`config.mk`:
```
export PLATFORM = ihp-sg13g2
export DESIGN_NAME = dct2_8_tbuf
export DESIGN_NICKNAME = d
export VERILOG_FILES = /design/src/rtl/dct2_8_tbuf.sv
export SDC_FILE = /design/constraint.sdc
export NUM_CORES = 2
export LEC_CHECK = 0
export BUFFER_PORTS_ARGS = -buffer_cell sg13g2_buf_4
export CORE_ASPECT_RATIO = 0.9
export CORE_MARGIN = 30
export CORE_UTILIZATION = 45
export CTS_BUF_LIST = sg13g2_buf_16
export DETAILED_ROUTE_END_ITERATION = 10
export GPL_TIMING_DRIVEN = 1
export HOLD_SLACK_MARGIN = 0.08
export PLACE_DENSITY_LB_ADDON = 0.12
export SLEW_MARGIN = 0
export SYNTH_ARGS = -nofsm -noshare
export SYNTH_HDL_FRONTEND = slang
export SYNTH_SLANG_ARGS = --single-unit
```
`constraint.sdc`:
```
create_clock -name clk -period 2.5 [get_ports clk]
set_clock_uncertainty 0.15 [all_clocks]
set_input_delay 0.125 -clock clk [delete_from_list [all_inputs] [get_ports clk]]
set_output_delay 0.125 -clock clk [all_outputs]
set_load 0.01 [all_outputs]
```
`src/rtl/dct2_8_tbuf.sv`:
```
// ----------------------------------------------------------------------------
// dct2_8_tbuf
//
// 8x8 transpose buffer sitting between the row pass and the column pass of
// the 2-D 8-point DCT-II. Rows from the row pass are written into one of two
// register banks. Once a bank holds a complete block it is read back one
// column at a time. The two banks ping-pong, so one block can fill while the
// other drains. Sustained throughput is one row in and one column out per
// cycle.
//
// Ports:
//   clk        rising-edge clock
//   rst_n      synchronous reset, active low
//   in_valid   in_row carries a valid row
//   in_ready   a row can be accepted this cycle
//   in_row     8 signed W-bit samples, index = column position
//   out_valid  out_col carries a valid column
//   out_ready  consumer takes the column this cycle
//   out_col    8 signed W-bit samples, index = row position
//   out_idx    column index (0..7) of the column on out_col
//   out_last   high together with column 7 of a block
// ----------------------------------------------------------------------------
module dct2_8_tbuf #(
    parameter int W = 18,
    parameter int N = 8
) (
    input  logic                clk,
    input  logic                rst_n,
    input  logic                in_valid,
    output logic                in_ready,
    input  logic signed [W-1:0] in_row [0:N-1],
    output logic                out_valid,
    input  logic                out_ready,
    output logic signed [W-1:0] out_col [0:N-1],
    output logic [2:0]          out_idx,
    output logic                out_last
);

    localparam logic [2:0] LAST_IDX = 3'd7;

    // Two banks of 8x8 samples, indexed [row][column].
    logic signed [W-1:0] bank0 [0:N-1][0:N-1];
    logic signed [W-1:0] bank1 [0:N-1][0:N-1];

    logic [1:0] full;
    logic       wr_bank;
    logic       rd_bank;
    logic [2:0] wr_cnt;
    logic [2:0] rd_cnt;

    logic       wr_fire;
    logic       rd_fire;

    // The handshake qualifiers depend only on registered state. The upstream
    // and downstream stages can therefore look at ready/valid without forming
    // a combinational loop through this block.
    always_comb begin
        in_ready  = !full[wr_bank];
        out_valid = full[rd_bank];
        wr_fire   = in_valid && in_ready;
        rd_fire   = out_valid && out_ready;
    end

    // Control state: fill/drain pointers and the per-bank full flags. A fill
    // completion and a drain completion can fall on the same edge. The fill
    // always targets the bank that is not full, and the drain targets the
    // bank that is full, so the two flag writes never touch the same bit.
    always_ff @(posedge clk) begin
        if (!rst_n) begin
            full    <= 2'b00;
            wr_bank <= 1'b0;
            rd_bank <= 1'b0;
            wr_cnt  <= 3'd0;
            rd_cnt  <= 3'd0;
        end else begin
            if (wr_fire) begin
                wr_cnt <= wr_cnt + 3'd1;
                if (wr_cnt == LAST_IDX) begin
                    full[wr_bank] <= 1'b1;
                    wr_bank       <= !wr_bank;
                end
            end
            if (rd_fire) begin
                rd_cnt <= rd_cnt + 3'd1;
                if (rd_cnt == LAST_IDX) begin
                    full[rd_bank] <= 1'b0;
                    rd_bank       <= !rd_bank;
                end
            end
        end
    end

    // Sample storage. This block is deliberately left out of the reset.
    // Stale contents are harmless because a bank is only read after its
    // full flag is set, and the full flag is set only after all 64 samples
    // of the current block have been written.
    always_ff @(posedge clk) begin
        if (wr_fire) begin
            for (int c = 0; c < N; c++) begin
                if (wr_bank) begin
                    bank1[wr_cnt][c] <= in_row[c];
                end else begin
                    bank0[wr_cnt][c] <= in_row[c];
                end
            end
        end
    end

    // Column read-out. All eight row entries of column rd_cnt are picked in
    // parallel from the draining bank. When nothing is valid, the outputs
    // are forced to zero so that stale bank data never leaks downstream.
    always_comb begin
        for (int r = 0; r < N; r++) begin
            out_col[r] = '0;
            if (out_valid) begin
                out_col[r] = rd_bank ? bank1[r][rd_cnt] : bank0[r][rd_cnt];
            end
        end
        out_idx  = out_valid ? rd_cnt : 3'd0;
        out_last = out_valid && (rd_cnt == LAST_IDX);
    end

endmodule

```
# After elaboration in Yosys (flattened, before gate mapping)
# Memories as Yosys holds them, arrays and structs flattened.
# Index checks and enable logic that the tools add are counted.
[classes]
n_addsub = 2
magnitude_cmp = 5
n_eq_ne = 2
muxes = 84
bitwise = 4
reduce_logical = 10
[ops]
columns = ["cell", "count"]
rows = [
  ["$bmux W18 S3", 16],
  ["$mux W18", 48],
  ["$mux W1", 12],
  ["$mux W2", 5],
  ["$add A3 B1 Y3 const B", 2],
  ["$eq A3 B3 Y1 const B", 2],
  ["$logic_and A1 B1 Y1", 5],
  ["$ge A4 B4 Y1 const B", 1],
  ["$lt A1 B2 Y1 const B", 2],
  ["$not A3 Y4", 1],
  ["$reduce_and A2 Y1", 2],
  ["$logic_not A1 Y1", 3],
  ["$mux W3", 1],
  ["$and A2 B2 Y2", 1],
  ["$demux W1 S1", 2],
  ["$ge A1 B1 Y1 const B", 2],
  ["$not A2 Y2", 1],
  ["$or A2 B2 Y2", 1],
]
[word_totals]
regBits = 10
mem_bits_rw = 2304
elab_cells = 114
mem_count = 2
[mem_list]
columns = ["name", "words", "width", "rd", "rd_clocked_by_memory_dff", "write_ports", "line", "source"]
rows = [
  ["bank0", 8, 144, 8, 0, 1, "42", "logic signed [W-1:0] bank0 [0:N-1][0:N-1];"],
  ["bank1", 8, 144, 8, 0, 1, "43", "logic signed [W-1:0] bank1 [0:N-1][0:N-1];"],
]

# Logic depth before layout (Yosys ltp)
[depth]
word_depth = 11
depth_mapped = 9

# Worst setup path after synthesis
# OpenSTA, ideal clock, no wires.
[synth_path]
path_type = "register to output"
startpoint = "register rd_cnt[0]"
endpoint = "output out_col[108] (netlist bit)"
t_arrival_ns = 1.015
path_slack_ns = 1.210
path_stages_with_launch = 8
path_buffers = 4
path_cell_list = "dfrbpq_1 buf_2 buf_4 buf_4 buf_4 mux4_1 a22oi_1 o21ai_1"
[synth_lines]
columns = ["item", "line", "source"]
rows = [
  ["from (decl)", "49", "logic [2:0] rd_cnt;"],
  ["from (signal assigned)", "84", "rd_cnt <= rd_cnt + 3'd1;"],
  ["to (decl)", "34", "output logic signed [W-1:0] out_col [0:N-1],"],
]

==> results.toml <==
[run_status]
status = "finished, violations left"
violations = "max-fanout violations, negative setup slack"

[cells_and_area]
layout-drive-gt1-share = 0.112
final_nets = 11973
syn2layout_area_growth_pct = 24.9
utilization = 0.565

[drt]
vias = 71344
drc = 0
finalWirelength_um = 491000
via_per_inst = 6.00
postRouteAntennaNets = 0
drt_pre_antenna_iters = 5
drtIter0Drc = 3673
wl_per_cell_um = 41.3

[synthesis]
netlist_instances = 8036
synth_common_cells = "2314 x dfrbpq_1, 2308 x mux2_1, 577 x nand2_1"
yosysTopAreaCell = "dfrbpq_1"
yosysSeqAreaShare = 0.570
synthTopCellsByArea = "dfrbpq_1 57%, mux2_1 21%, mux4_1 5.5%"
avgSynthCellArea_um2 = 24.7
synthDistinctLibCells = 34
netlist_area_um2 = 199000
synth-seq-cells = 2314
synth-main-ff-cell = "dfrbpq_1"
synth_top_area_frac = 0.570
yosys_warnings = 1
yosysMostFrequentCell = "dfrbpq_1"

[pwr]
power.total_uw = 97400
ir_drop_mv = 9.10
power_density_nw_per_um2 = 392
power_leakage_uw = 13.9

[min_path]
hold_start = "bank0[5][136]"
holdPathEnd = "bank0[5][136]"
min_path_cells = 1
holdCritPathClass = "flip-flop to flip-flop"

[setup_path]
ff2ff_path_depth = 6
timing.rr.end = "full[0]"
critPathMaxFanout = 8
critical_path.endpoint_type = "output pin"
cp.arrival_ns = 2.29
worstSetupStartpointType = "flip-flop"
r2r_slack_ns = 0.31
critical_path_required_ns = 2.23
crit_type = "flip-flop to output pin"
worstReg2RegStart = "rd_bank"

[timing]
fanout_violations = 5
post-route-min-period_ns = 2.57
setup_viol = 10
finalHoldViolCount = 0
grt_setup_unrepaired = "yes"
setup_ws_ns = -0.0689
final.period_utilization = 1.03
setup_tns_ns = -0.375
worst_pin_slew_ns = 0.793
relSlewSlack = 0.684
slew_violations = 0
fmax_mhz = 389

[global_routing]
antenna_found_initial = 63
grt_max_degree = 17
grt_pass1_vias = 75911
grt_pass1_wl_um = 681000
grt_usage = 0.117
grt_remaining_overflow = 0

[placed_design]
place_hpwl_um = 375000
port_buffers = 297
gp_congestion = 0.466

[clocking]
cts_buffers = 371
cts_root_buf = "buf_16"
clock-sinks = 2314
clk_path_buf_depth = 4
cts_htree_levels = 6
cts.reportedPaths.clkPinSlew_ns = 0.03
clkLatencyLatePin_ns = 0.46
cts_tree = "done"

[floorplanning]
die_area_um2 = 525000
start_util = 0.453
io_pins = 298
coreArea_um2 = 439000
die_y_um = 690
tapCellCount = 0
rows = 166
fp.dieW_um = 761

[run]
maxCapViolCount = 0
placed cells by master (no fill, tap or decap), types with 5 or more instances in the layout:
master,count
a22oi_1,143
and2_1,5
antennanp,28
buf_1,801
buf_16,494
buf_2,225
buf_4,402
buf_8,186
dfrbpq_1,2309
dfrbpq_2,5
dlygate4sd3_1,294
inv_1,5
mux2_1,2308
mux4_1,288
nand2_1,575
nand2b_1,576
nand3_1,576
nand4_1,145
nor2_1,14
o21ai_1,148
tiehi,2314
power breakdown:
| group | internal, uW | switching [uW] |
|---|---|---|
| logic | 2890 | 2430 |
| registers | 55500 | 1400 |
| clock network | 23400 | 11800 |
through the flow:
step	hold WS, ns	setup WS (ns)	cell area (um2)	std cells
finish	0.163	-0.0689	248000	11882
global route	0.0813	-0.487	248000	11876
CTS	0.0806	-0.363	244000	11778
detailed placement	0.153	-0.130	218000	11060
global placement	0.155	-0.109	218000	11060
floorplan	0.147	1.21	216000	10349
worst max path at each step:
stage | from | endpoint | slack, ns | cells past startpoint
5_1_grt | rd_cnt[2] | out_col[69] | -0.49 | 8
4_1_cts | rd_cnt[0] | out_col[69] | -0.36 | 9
3_3_place_gp | rd_cnt[2] | out_col[69] | -0.11 | 7
2_1_floorplan | rd_cnt[0] | out_col[108] | 1.21 | 7
3_5_place_dp | rd_cnt[2] | out_col[69] | -0.13 | 7
6_report | rd_cnt[0] | out_col[33] | -0.07 | 10
flip-flops by register name, summed over array words and instances (netlist names):
register and flops:
rd_bank 1, bank0 1152, full 2, wr_cnt 3, wr_bank 1, rd_cnt 3
bank1 1152
critical path, cell delays in order, from the launching register on:
cell      delay (ns)
dfrbpq_2        0.19
buf_8           0.10
buf_16          0.09
buf_8           0.08
buf_16          0.08
buf_8           0.08
nand2b_1        0.08
nand3_1         0.05
nand4_1         0.21
o21ai_1         0.59
buf_4           0.28
kinds of logic (layout without fill, tap and decap cells):
| group | Yosys count | in the layout | share of synthesized area |
|---|---|---|---|
| mux | 2596 | 2596 | 0.266 |
| flops | 2314 | 2314 | 0.570 |
| simple gates | 1918 | 1918 | 0.0838 |
| buf+inv | 904 | 2409 | 0.0645 |
| compound gates | 296 | 296 | 0.0148 |
| xor+xnor | 7 | 7 | 0.000511 |
| other cells | 1 | 2342 | 0.0000365 |
per-layer routing:
layer   wire length (um)  track usage
Metal5              3660      0.00403
Metal4             13000      0.00508
Metal3            213000        0.186
Metal2            261000        0.281
cell type report:
type / count / area [um2]
Timing Repair Buffer: 2000 / 27100
Multi-Input combinational cell: 4817 / 72600
Clock buffer: 402 / 18200
Inverter: 7 / 41.7
Fill cell: 21688 / 191000
Antenna cell: 28 / 152
Sequential cell: 2314 / 113000
Tie cell: 2314 / 16800
timing repair:
action / CTS / global route
setup buffers: 47 / 74
gates resized for setup: 542 / 396
setup endpoints to repair: 145 / 142
endpoints found under the hold margin: 2186 / 46
pin swaps: 146 / 191
gates cloned: 0 / 0
hold buffers: 274 / 20
(Power assumes the default switching activity.)
